<file path="src/rtl/regfile_wr_arbiter_pkg.sv">
// Shared defaults, FSM encoding and the PC register index for the register-file write arbiter.
package regfile_wr_arbiter_pkg;

  localparam int DATA_W_DEF = 32;
  localparam int ADDR_W_DEF = 4;

  // PC has no storage behind the write port
  localparam int PC_ADDR = 15;

  localparam logic [1:0] ST_IDLE  = 2'd0;
  localparam logic [1:0] ST_PEND  = 2'd1;
  localparam logic [1:0] ST_FORCE = 2'd2;

endpackage

</file>
<file path="src/rtl/regarb_fifo.sv">
// Memory-return queue: storage, per-entry valid bits, wrapped pointers and address-match kill.
module regarb_fifo #(
  parameter int DATA_W = 32,
  parameter int ADDR_W = 4,
  parameter int DEPTH  = 2
) (
  input  logic              clk,
  input  logic              rst,
  input  logic              push,
  input  logic              push_valid,
  input  logic [ADDR_W-1:0] push_addr,
  input  logic [DATA_W-1:0] push_data,
  input  logic              pop,
  input  logic              kill_en,
  input  logic [ADDR_W-1:0] kill_addr,
  output logic              head_valid,
  output logic [ADDR_W-1:0] head_addr,
  output logic [DATA_W-1:0] head_data,
  output logic              empty,
  output logic              empty_next,
  output logic              full,
  output logic              any_valid
);

  localparam int PTR_W = (DEPTH > 1) ? $clog2(DEPTH) : 1;
  localparam logic [PTR_W:0] PTR_ONE = {{PTR_W{1'b0}}, 1'b1};

  logic [PTR_W:0]     wr_ptr_reg, wr_ptr_next;
  logic [PTR_W:0]     rd_ptr_reg, rd_ptr_next;
  logic [PTR_W-1:0]   wr_idx, rd_idx;
  logic [ADDR_W-1:0]  addr_mem [DEPTH];
  logic [DATA_W-1:0]  data_mem [DEPTH];
  logic [DEPTH-1:0]   valid_reg, valid_next;
  logic [DEPTH-1:0]   kill_vec, wr_sel, rd_sel;

  assign wr_idx = wr_ptr_reg[PTR_W-1:0];
  assign rd_idx = rd_ptr_reg[PTR_W-1:0];

  // The extra MSB tells a wrapped-full queue from an empty one
  assign empty = (wr_ptr_reg == rd_ptr_reg);
  assign full  = (wr_ptr_reg[PTR_W] != rd_ptr_reg[PTR_W]) &&
                 (wr_ptr_reg[PTR_W-1:0] == rd_ptr_reg[PTR_W-1:0]);

  assign wr_ptr_next = push ? wr_ptr_reg + PTR_ONE : wr_ptr_reg;
  assign rd_ptr_next = pop  ? rd_ptr_reg + PTR_ONE : rd_ptr_reg;
  assign empty_next  = (wr_ptr_next == rd_ptr_next);

  assign head_valid = !empty && valid_reg[rd_idx];
  assign head_addr  = addr_mem[rd_idx];
  assign head_data  = data_mem[rd_idx];
  assign any_valid  = |valid_reg;

  genvar gi;
  generate
    for (gi = 0; gi < DEPTH; gi++) begin : g_entry
      assign kill_vec[gi] = kill_en && valid_reg[gi] && (addr_mem[gi] == kill_addr);
      assign wr_sel[gi]   = push && (wr_idx == PTR_W'(gi));
      assign rd_sel[gi]   = pop && (rd_idx == PTR_W'(gi));
      // A fresh push is never killed by the write it coincides with
      assign valid_next[gi] = wr_sel[gi] ? push_valid
                                         : (valid_reg[gi] && !kill_vec[gi] && !rd_sel[gi]);
    end
  endgenerate

  always_ff @(posedge clk or posedge rst) begin
    if (rst) begin
      wr_ptr_reg <= '0;
      rd_ptr_reg <= '0;
      valid_reg  <= '0;
    end else begin
      wr_ptr_reg <= wr_ptr_next;
      rd_ptr_reg <= rd_ptr_next;
      valid_reg  <= valid_next;
    end
  end

  always_ff @(posedge clk) begin
    if (push) begin
      addr_mem[wr_idx] <= push_addr;
      data_mem[wr_idx] <= push_data;
    end
  end

endmodule

</file>
<file path="src/rtl/regfile_wr_arbiter.sv">
// Register-file write-port arbiter: pipeline writeback has priority, memory returns drain idle slots.
// Optional REGARB_R15_FILTER_EN: writes addressed to the PC are consumed but never reach the port.
module regfile_wr_arbiter
  import regfile_wr_arbiter_pkg::*;
#(
  parameter int DATA_W     = DATA_W_DEF,
  parameter int ADDR_W     = ADDR_W_DEF,
  parameter int FIFO_DEPTH = 2,
  parameter int MAX_WAIT   = 8
) (
  input  logic              clk,
  input  logic              rst,
  input  logic              wb_en,
  input  logic [ADDR_W-1:0] wb_addr,
  input  logic [DATA_W-1:0] wb_data,
  input  logic              mem_valid,
  input  logic [ADDR_W-1:0] mem_addr,
  input  logic [DATA_W-1:0] mem_data,
  output logic              mem_ready,
  output logic              rf_we,
  output logic [ADDR_W-1:0] rf_addr,
  output logic [DATA_W-1:0] rf_data,
  output logic              stall_pipe,
  output logic              pending
);

  localparam int WAIT_W = $clog2(MAX_WAIT + 1);
  localparam logic [WAIT_W-1:0] WAIT_LAST = WAIT_W'(MAX_WAIT - 1);
  localparam logic [WAIT_W-1:0] WAIT_SAT  = WAIT_W'(MAX_WAIT);
  localparam logic [ADDR_W-1:0] PC        = ADDR_W'(PC_ADDR);

  logic [1:0]        state_reg, state_next;
  logic [WAIT_W-1:0] wait_reg, wait_next;

  logic              push, push_valid, pop;
  logic              head_valid, empty, empty_next, full, any_valid;
  logic [ADDR_W-1:0] head_addr;
  logic [DATA_W-1:0] head_data;

  logic in_force, wb_accept, wb_store, head_grant, head_killed, head_blocked, rf_we_raw;

  assign in_force  = (state_reg == ST_FORCE);
  assign wb_accept = wb_en && !in_force;

`ifdef REGARB_R15_FILTER_EN
  assign wb_store   = (wb_addr != PC);
  assign push_valid = (mem_addr != PC);
`else
  assign wb_store   = 1'b1;
  assign push_valid = 1'b1;
`endif

  assign mem_ready = !full && !rst;
  assign push      = mem_valid && mem_ready;

  // In the forced slot the head owns the port; otherwise only when the pipeline is silent
  assign head_grant   = head_valid && (in_force || !wb_en);
  assign pop          = !empty && (head_grant || !head_valid);
  assign head_killed  = wb_accept && (head_addr == wb_addr);
  assign head_blocked = head_valid && !head_grant && !head_killed;

  regarb_fifo #(
    .DATA_W (DATA_W),
    .ADDR_W (ADDR_W),
    .DEPTH  (FIFO_DEPTH)
  ) u_fifo (
    .clk        (clk),
    .rst        (rst),
    .push       (push),
    .push_valid (push_valid),
    .push_addr  (mem_addr),
    .push_data  (mem_data),
    .pop        (pop),
    .kill_en    (wb_accept),
    .kill_addr  (wb_addr),
    .head_valid (head_valid),
    .head_addr  (head_addr),
    .head_data  (head_data),
    .empty      (empty),
    .empty_next (empty_next),
    .full       (full),
    .any_valid  (any_valid)
  );

  always_comb begin
    rf_we_raw = 1'b0;
    rf_addr   = head_addr;
    rf_data   = head_data;
    if (wb_accept) begin
      rf_we_raw = wb_store;
      rf_addr   = wb_addr;
      rf_data   = wb_data;
    end else if (head_grant) begin
      rf_we_raw = 1'b1;
    end
  end

  // Reset gates the port combinationally so no partial write escapes
  assign rf_we      = rf_we_raw && !rst;
  assign stall_pipe = in_force && !rst;
  assign pending    = any_valid;

  always_comb begin
    wait_next = wait_reg;
    if (empty || pop) begin
      wait_next = '0;
    end else if (head_valid && !head_grant && (wait_reg != WAIT_SAT)) begin
      wait_next = wait_reg + 1'b1;
    end
  end

  always_comb begin
    state_next = empty_next ? ST_IDLE : ST_PEND;
    if (!in_force && (state_reg == ST_PEND) && head_blocked && (wait_reg == WAIT_LAST)) begin
      state_next = ST_FORCE;
    end
  end

  always_ff @(posedge clk or posedge rst) begin
    if (rst) begin
      state_reg <= ST_IDLE;
      wait_reg  <= '0;
    end else begin
      state_reg <= state_next;
      wait_reg  <= wait_next;
    end
  end

endmodule
</file>
<file path="config.mk">
export PLATFORM = ihp-sg13g2
export DESIGN_NAME = regfile_wr_arbiter
export DESIGN_NICKNAME = d
export VERILOG_FILES = /design/src/rtl/regfile_wr_arbiter_pkg.sv /design/src/rtl/regarb_fifo.sv /design/src/rtl/regfile_wr_arbiter.sv
export SDC_FILE = /design/constraint.sdc
export NUM_CORES = 1
export LEC_CHECK = 0
export BUFFER_PORTS_ARGS = -buffer_cell sg13g2_buf_2
export CAP_MARGIN = 20
export CELL_PAD_IN_SITES_DETAIL_PLACEMENT = 0
export CELL_PAD_IN_SITES_GLOBAL_PLACEMENT = 1
export CORE_ASPECT_RATIO = 1.4
export CORE_MARGIN = 35
export CORE_UTILIZATION = 49
export CTS_BUF_LIST = sg13g2_buf_16
export CTS_CLUSTER_DIAMETER = 30
export CTS_CLUSTER_SIZE = 6
export DETAILED_ROUTE_END_ITERATION = 10
export PLACE_DENSITY = 0.95
export REMOVE_ABC_BUFFERS = 1
export SKIP_LAST_GASP = 1
export SYNTH_ARGS = -nofsm -noshare
export SYNTH_HDL_FRONTEND = slang
export SYNTH_HIERARCHICAL = 1
export SYNTH_SLANG_ARGS = --single-unit
export TNS_END_PERCENT = 50
</file>
<file path="constraint.sdc">
create_clock -name clk -period 2.2 [get_ports clk]
set_input_delay 0.44 -clock clk [delete_from_list [all_inputs] [get_ports clk]]
set_output_delay 0.44 -clock clk [all_outputs]
set_load 0.02 [all_outputs]
</file>
==> Word level (Yosys, flattened, before mapping) <==
Memories as Yosys holds them, arrays and structs flattened.
Cells that the tools add are included.
{ "word_totals": {"reg_bits": 12, "ram_bits": 72, "in_bits": 76, "memories": 2} }
{ "memory_table": {"columns": ["memory", "depth", "word_bits", "read_ports", "rd_ports_with_merged_regs", "wr", "line", "rtl"], "rows": [
  ["u_fifo.data_mem", 2, 32, 1, 0, 1, "regarb_fifo.sv:32", "logic [DATA_W-1:0] data_mem [DEPTH];"],
  ["u_fifo.addr_mem", 2, 4, 3, 0, 1, "regarb_fifo.sv:31", "logic [ADDR_W-1:0] addr_mem [DEPTH];"]
]} }
{ "op_classes": {"add_sub_neg": 3, "magnitude_cmp": 1, "eq_ne": 11, "n_mux": 16, "bitwise_logic": 2, "n_reduce_logical": 45} }
{ "ops": {"columns": ["op", "count"], "rows": [
  ["$mux 32", 1],
  ["$logic_and 1x1->1", 28],
  ["$eq 4x4->1", 3],
  ["$logic_not 1->1", 12],
  ["$mux 4", 3],
  ["$mux 1", 9],
  ["$mux 2", 3],
  ["$add 2x1->2 const B", 2],
  ["$add 4x1->4 const B", 1],
  ["$eq 2x2->1", 2],
  ["$eq 4x3->1 const B", 1],
  ["$ne 4x4->1 const B", 1],
  ["$logic_or 1x1->1", 3],
  ["$eq 2x1->1 const B", 1],
  ["$eq 2x2->1 const B", 1],
  ["$lt 1x2->1 const B", 1],
  ["$not 1->1", 2],
  ["$reduce_bool 2->1", 1],
  ["$reduce_or 2->1", 1],
  ["$eq 1x1->1", 1],
  ["$ne 1x1->1", 1]
]} }

==> Logic depth before layout (Yosys ltp) <==
Gate-level depths: netlist (run 1).
{ "depth": {"ltp_word": 10, "ltp_mapped": 11} }

==> Modules after synthesis <==
Netlist (run 1), hierarchy kept.
{ "by_module_without_submodules": {"columns": ["module", "instances", "cells_each", "area_per_inst_um2"], "rows": [
  ["regarb_fifo", 1, 243, 6500.9],
  ["regfile_wr_arbiter", 1, 78, 1398.9]
]} }

==> Least setup slack after synthesis (run 1) <==
Ideal clock, no wire load.
{ "synth_path": {"path_type": "input port to flip-flop", "from": "input port rst", "to": "memory u_fifo.addr_mem[0][0]", "arrival_time_ns": 1.266, "required_ns": 2.078, "setup_slack_ns": 0.812, "cell_stages": 6, "n_path_buf": 2, "path_cell_list": "nor2_1 and2_1 nor2b_2 buf_8 buf_8 mux2_1"} }
{ "synth_between": {"elab_chain_cells": 5} }
{ "synth_rtl": {"columns": ["element", "line", "rtl"], "rows": [
  ["from (decl)", "regfile_wr_arbiter.sv:12", "input logic rst,"],
  ["$logic_not 1->1 (no source line)", null, null],
  ["$logic_and 1x1->1", "regfile_wr_arbiter.sv:53", "assign mem_ready = !full && !rst;"],
  ["$logic_and 1x1->1", "regfile_wr_arbiter.sv:54", "assign push = mem_valid && mem_ready;"],
  ["named net push", "regfile_wr_arbiter.sv:35", "logic push, push_valid, pop;"],
  ["$mux 1", "regarb_fifo.sv:78", "if (push) begin"],
  ["$mux 1 (implied by the code)", "regarb_fifo.sv:79", "addr_mem[wr_idx] <= push_addr;"],
  ["to (decl)", "regarb_fifo.sv:31", null]
]} }
The timed path passes the listed nets, and every way through them passes these cells.

==> Final worst setup path (run 1) <==
{ "layout_path": {"from": "register u_fifo.rd_ptr_reg[0]", "to": "output port rf_data[28]"} }
{ "layout_between": {"elab_chain_cells": 2} }
{ "layout_rtl": {"columns": ["element", "line", "rtl"], "rows": [
  ["from (decl)", "regarb_fifo.sv:29", "logic [PTR_W:0] rd_ptr_reg, rd_ptr_next;"],
  ["from (signal assigned)", "regarb_fifo.sv:72", "rd_ptr_reg <= rd_ptr_next;"],
  ["$mem_v2 2x32", null, null],
  ["named net head_data[28]", "regfile_wr_arbiter.sv:38", "logic [DATA_W-1:0] head_data;"],
  ["$mux 32", "regfile_wr_arbiter.sv:89", "if (wb_accept) begin"],
  ["to (decl)", "regfile_wr_arbiter.sv:22", "output logic [DATA_W-1:0] rf_data,"]
]} }
The timed path passes the listed nets, and every way through them passes these cells.

==> run summary, run 1 <==
Final ANT Viol Nets: 0
routability cong.: 0.544
global-route wire length before repair: 23400 microns
post-CTS sizing: 0
Seq pwr share: 0.472
number of global-route vias before repair: 3203
post-synthesis instance area: 0.00790 sq mm
Routed Metal2 length: 9790 microns
CTS clk-pin slew, worst paths: 0.02 ns
nets@finish: 611
antenna cells: 0
Min-Delay Startpoint: u_fifo/wr_ptr_reg[1]
clock tree root buffer cell: buf_16
CTS tree: done
pwr/cell area: 703 mW/mm^2
Metal3 WL post-DR: 6080 microns
worst skew pair latency: 0.21 ns
share of cells above drive strength 1: 0.250
Peak Freq: 543 MHz
commonest non-fill, non-tap cells in the layout: 144 x mux2_1, 116 x buf_2, 84 x dfrbpq_1, 73 x tiehi, 27 x buf_1
Worst R2R Setup Slack: 0.56 ns
max cap viols: 0
Data arrival, critical path: 1.40 ns
Largest register FFs: 64
area leader, netlist: dfrbpq_1
critical path class: reg -> out
total power: 7.11 mW
CTS Buf Count: 17
max-fanout violation count: 1
slew margin rel.: 0.896
Critical Path Source: u_fifo/rd_ptr_reg[0]
floorplan die width: 177 microns
via count: 2808
VDD IR max: 0.00579 V
main area contributors after synthesis: dfrbpq_1 52%, mux2_1 33%, buf_8 3.3%, xor2_1 2.6%, xnor2_1 1.3%
vias per cell: 5.15
Initial Util: 0.501
Final Setup Violations: 0
Worst EP required: 1.76 ns
clock sink count: 84
Metal4 routed WL: 134 microns
residual DRC count: 0
Post-Syn Instances: 321
DR iter-0 viols: 89
Comb pwr share: 0.303
top-level I/O count: 116
drt first pass iters: 4
Mean Syn Cell Area: 24.6 sq um
DIE AREA: 0.0390 sq mm
HP Class: reg -> reg
total routed wirelength: 16000 microns
CP Max Fanout: 7
core area: 0.0158 sq mm
Sw Share: 0.233
P_sw: 1.65 mW
post-CTS setup buffer count: 0
synth warn: 4
Clk pwr share: 0.226
fin area: 0.0101 sq mm
P&R area growth vs syn: 27.9%
top sig layer: Metal4
Routed WL per cell: 29.4 microns
H-tree depth: 4
largest net degree at the start of global routing: 17
Seq cells post-synth: 84
commonest non-fill, non-tap cell in the layout: mux2_1
sequential share of the synthesized area: 0.521
placed cell area: 0.00927 sq mm
CTS Hold Bufs: 0
Yosys top cell area share: 0.521
PortBufs: 115
Leak Pwr: 429 nW
dpl hpwl: 13400 microns
Final Critical Period: 1.84 ns
CP Capture Type: output port
worst-margin pin slew: 0.260 ns
row count: 39
Final Cycle Share: 0.836
internal power: 5.45 mW
gr ovfl total: 0
status: finished, violations left
die height: 220 microns
Worst setup SP type: flip-flop
final slew viol count: 0
RSZ-0062 raised after global routing: no
Reg2Reg Launch Point: u_fifo/rd_ptr_reg[0]
clock tree buffer depth: 2
antenna violations before repair: 0
failing checks: max-fanout violations
well tap count: 0
Final Hold Viols: 0
final clock skew: 0.00541 ns
total global routing track utilization: 0.0561
Unique masters post-synth: 28
path summary, 6_finish.rpt:
check / end / cells after the start
setup / recovery: rf_data[28] / 5
hold / removal: u_fifo/wr_ptr_reg[1] / 1
setup reg to reg: u_fifo/data_mem[0][17] / 8
hold reg to reg: u_fifo/wr_ptr_reg[1] / 1
max in group asynchronous: u_fifo/valid_reg[1] / 2
min in group asynchronous: wait_reg[0] / 2
per-layer routing:
layer	vias up	global-route usage
Metal5	-	0
Metal4	0	0
Metal3	18	0.0781
Metal2	1216	0.154
Metal1	1574	-
cell usage after synthesis:
cell type	instances
mux2_1	144
dfrbpq_1	84
xor2_1	14
nor2_1	12
buf_8	11
xnor2_1	7
inv_1	6
a21oi_1	5
buf_4	5
nor3_1	5
a22oi_1	3
and2_1	3
a221oi_1	2
buf_2	2
nand2_1	2
nand2b_1	2
nor2b_1	2
tiehi	2
and2_2	1
and4_1	1
buf_16	1
nand3_1	1
nand3b_1	1
nand4_1	1
nor2b_2	1
nor3_2	1
nor4_1	1
or2_1	1
critical path: stages, from the launching register on:
cell      delay [ns]
dfrbpq_1        0.26
buf_1           0.24
buf_1           0.25
mux2_1          0.22
mux2_1          0.11
buf_2           0.11
power by group through the flow:
stage | clock, mW | sequential, mW | combinational, mW
2_1_floorplan | 0 | 3.33 | 1.59
3_3_place_gp | 0 | 3.34 | 2.13
3_5_place_dp | 0 | 3.38 | 2.17
4_1_cts | 1.63 | 3.36 | 2.19
5_1_grt | 1.68 | 3.41 | 2.35
6_report | 1.61 | 3.35 | 2.15
final cells by class:
type / count / area [sq um]
inverters: 6 / 32.7
tie cells: 73 / 530
clock buffers: 17 / 771
clock inverters: 12 / 65.3
repair buffers: 143 / 1250
flip-flops and latches: 84 / 4120
fillers: 769 / 5680
multi-input cells: 210 / 3340
kinds of logic after synthesis:
group                  Yosys count  synth area share
AO/OA/AOI/OAI                   10            0.0135
multiplexers                   144             0.331
XOR/XNOR                        21            0.0386
buffers and inverters           25            0.0542
AND/OR/NAND/NOR                 35            0.0402
flip-flops                      84             0.521
other                            2           0.00184
stage by stage:
stage          std cells  utilization  hold slack (ns)  worst slack (ns)  setup TNS (ns)
6_report             545        0.640            0.287             0.360               0
5_1_grt              545        0.640            0.304             0.236               0
4_1_cts              545        0.640            0.287             0.302               0
3_5_place_dp         516        0.587            0.281             0.491               0
3_3_place_gp         516        0.587            0.277             0.523               0
2_1_floorplan        373            -            0.266            -0.365          -22.06
(Power assumes the default switching activity.)
==> inputs of run 2 (changes only) <==
Settings changed: CORE_UTILIZATION 49 to 45, PLACE_DENSITY 0.95 to 0.89.
Clock period 2.2 ns to 1.9 ns, I/O delays scaled along.
==> run 2 against run 1 <==
  * The run still ends with max-fanout violations unresolved
  * Clock skew down 0.0014 ns
  * Via count up 1.7%
  * Total power up 16%
  * Global-route usage down 0.41 points
  * Register-to-register slack worse by 0.26 ns
  * Largest cell class unchanged
==> run summary, run 2 (synthesis results as in run 1) <==
CP Capture Type: output port (unchanged)
post-CTS setup buffer count: 0 (unchanged)
Final Hold Viols: 0 (unchanged)
Final ANT Viol Nets: 0 (unchanged)
fin area: 0.0102 sq mm (was 0.0101 sq mm)
share of cells above drive strength 1: 0.261 (was 0.250)
largest net degree at the start of global routing: 17 (unchanged)
worst skew pair latency: 0.21 ns (about the same)
max-fanout violation count: 1 (unchanged)
failing checks: max-fanout violations (unchanged)
routability cong.: 0.529 (was 0.544)
total global routing track utilization: 0.0519 (was 0.0561)
Data arrival, critical path: 1.40 ns (about the same)
clock sink count: 84 (unchanged)
worst r2r path cells: 7 (was 8)
commonest non-fill, non-tap cell in the layout: mux2_1 (unchanged)
final clock skew: 0.00403 ns (was 0.00541 ns)
VDD IR max: 0.00784 V (was 0.00579 V)
Initial Util: 0.467 (was 0.501)
nets@finish: 613 (was 611)
floorplan die width: 182 microns (was 177 microns)
row count: 40 (was 39)
Leak Pwr: 496 nW (was 429 nW)
Routed WL per cell: 29.3 microns (was 29.4 microns)
CP max stage cell: dfrbpq_1 (unchanged)
Worst EP required: 1.52 ns (was 1.76 ns)
Largest register FFs: 64 (unchanged)
worst-margin pin slew: 0.254 ns (was 0.260 ns)
Worst setup SP type: flip-flop (unchanged)
critical path class: reg -> out (unchanged)
Min-Delay Path Depth: 1 (unchanged)
top-level I/O count: 116 (unchanged)
number of global-route vias before repair: 3153 (was 3203)
CTS tree: done (unchanged)
antenna violations before repair: 0 (unchanged)
residual DRC count: 0 (unchanged)
Peak Freq: 563 MHz
gr ovfl total: 0 (unchanged)
commonest non-fill, non-tap cells in the layout: 144 x mux2_1, 120 x buf_2, 84 x dfrbpq_1, 73 x tiehi, 22 x buf_1 (was 144 x mux2_1, 116 x buf_2, 84 x dfrbpq_1, 73 x tiehi, 27 x buf_1)
clock tree buffer depth: 2 (unchanged)
slew margin rel.: 0.899 (was 0.896)
DIE AREA: 0.0413 sq mm (was 0.0390 sq mm)
crit path cell chain: buf_1, buf_1, mux2_1, mux2_1, buf_2 (unchanged)
total routed wirelength: 16000 microns (about the same)
die height: 227 microns (was 220 microns)
antenna cells: 0 (unchanged)
P&R area growth vs syn: 28.7% (was 27.9%)
pwr/cell area: 811 mW/mm^2 (was 703 mW/mm^2)
HP Class: reg -> reg (unchanged)
global-route wire length before repair: 23500 microns (was 23400 microns)
Final Setup Violations: 0 (unchanged)
status: finished, violations left (unchanged)
vias per cell: 5.22 (was 5.15)
CTS Buf Count: 17 (unchanged)
Final Cycle Share: 0.935
Post-Route Utilization: 0.601 (was 0.640)
final slew viol count: 0 (unchanged)
well tap count: 0 (unchanged)
Crit. path cell count: 5 (unchanged)
drt first pass iters: 4 (unchanged)
placed cell area: 0.00933 sq mm (was 0.00927 sq mm)
via count: 2856 (was 2808)
PortBufs: 115 (unchanged)
H-tree depth: 4 (unchanged)
core area: 0.0169 sq mm (was 0.0158 sq mm)
DR iter-0 viols: 63 (was 89)
max cap viols: 0 (unchanged)
CTS clk-pin slew, worst paths: 0.02 ns (about the same)
Final Critical Period: 1.78 ns
dpl hpwl: 13400 microns (about the same)
CP Max Fanout: 7 (unchanged)
buffering stage count on the worst path with inverters included: 3 (unchanged)
CP max stage delay: 0.27 ns (was 0.26 ns)
RSZ-0062 raised after global routing: yes (was no)
kind of cell adding the most delay to the critical path: buffers and inverters (unchanged)
clock tree root buffer cell: buf_16 (unchanged)
-- run 2: final timing paths --
path | endpoint | from | slack (ns)
max in group asynchronous | wait_reg[2] | rst | 1.33
max reg2reg | u_fifo/data_mem[0][31] | u_fifo/rd_ptr_reg[0] | 0.30
min | u_fifo/wr_ptr_reg[1] | u_fifo/wr_ptr_reg[1] | 0.29
max | rf_data[29] | u_fifo/rd_ptr_reg[0] | 0.12
min in group asynchronous | u_fifo/wr_ptr_reg[1] | rst | 0.54
min reg2reg | u_fifo/wr_ptr_reg[1] | u_fifo/wr_ptr_reg[1] | 0.29
-- run 2: final cells by class --
type	instances	area (sq um)
fill	855	6740
sequential	84	4120
multi-input combinational	210	3340
timing repair buffer	145	1310
clock buffer	17	771
tie	73	530
clock inverter	12	65.3
inverter	6	32.7
-- run 2: repair_timing --
item	CTS	global route
endpoints found under the setup margin	0	9
hold buffers	0	0
resized for setup	0	1
-- run 2: stage by stage --
stage | setup WS, ns | cells | hold slack, ns | power [mW] | setup TNS [ns]
final | 0.124 | 547 | 0.287 | 8.25 | 0
after global routing | -0.00191 | 547 | 0.306 | 8.63 | -0.00191
after CTS | 0.0117 | 547 | 0.286 | 8.33 | 0
after detailed placement | 0.270 | 518 | 0.279 | 6.43 | 0
after global placement | 0.289 | 518 | 0.277 | 6.36 | 0
after floorplan | -0.665 | 373 | 0.266 | 5.70 | -44.86
-- run 2: metal layers --
| layer | vias to the layer above | GRT usage | wire length (microns) | part of all wire |
|---|---|---|---|---|
| Metal5 | - | 0 | 0 | 0 |
| Metal4 | 0 | 0 | 29 | 0.0018 |
| Metal3 | 10 | 0.0749 | 6380 | 0.40 |
| Metal2 | 1268 | 0.140 | 9600 | 0.60 |
| Metal1 | 1578 | - | - | - |
-- run 2: worst register-to-register path, stage delays in order (launching register included) --
cell and delay, ns:
dfrbpq_1 0.27, xor2_1 0.17, nor2b_1 0.06, nor2_1 0.08, and2_1 0.15, nor2b_2 0.25
buf_1 0.28, mux2_1 0.22
-- run 2: where the power goes --
part	internal [mW]	switching, mW
registers	3.56	0.314
clock network	1.31	0.563
logic	1.46	1.03
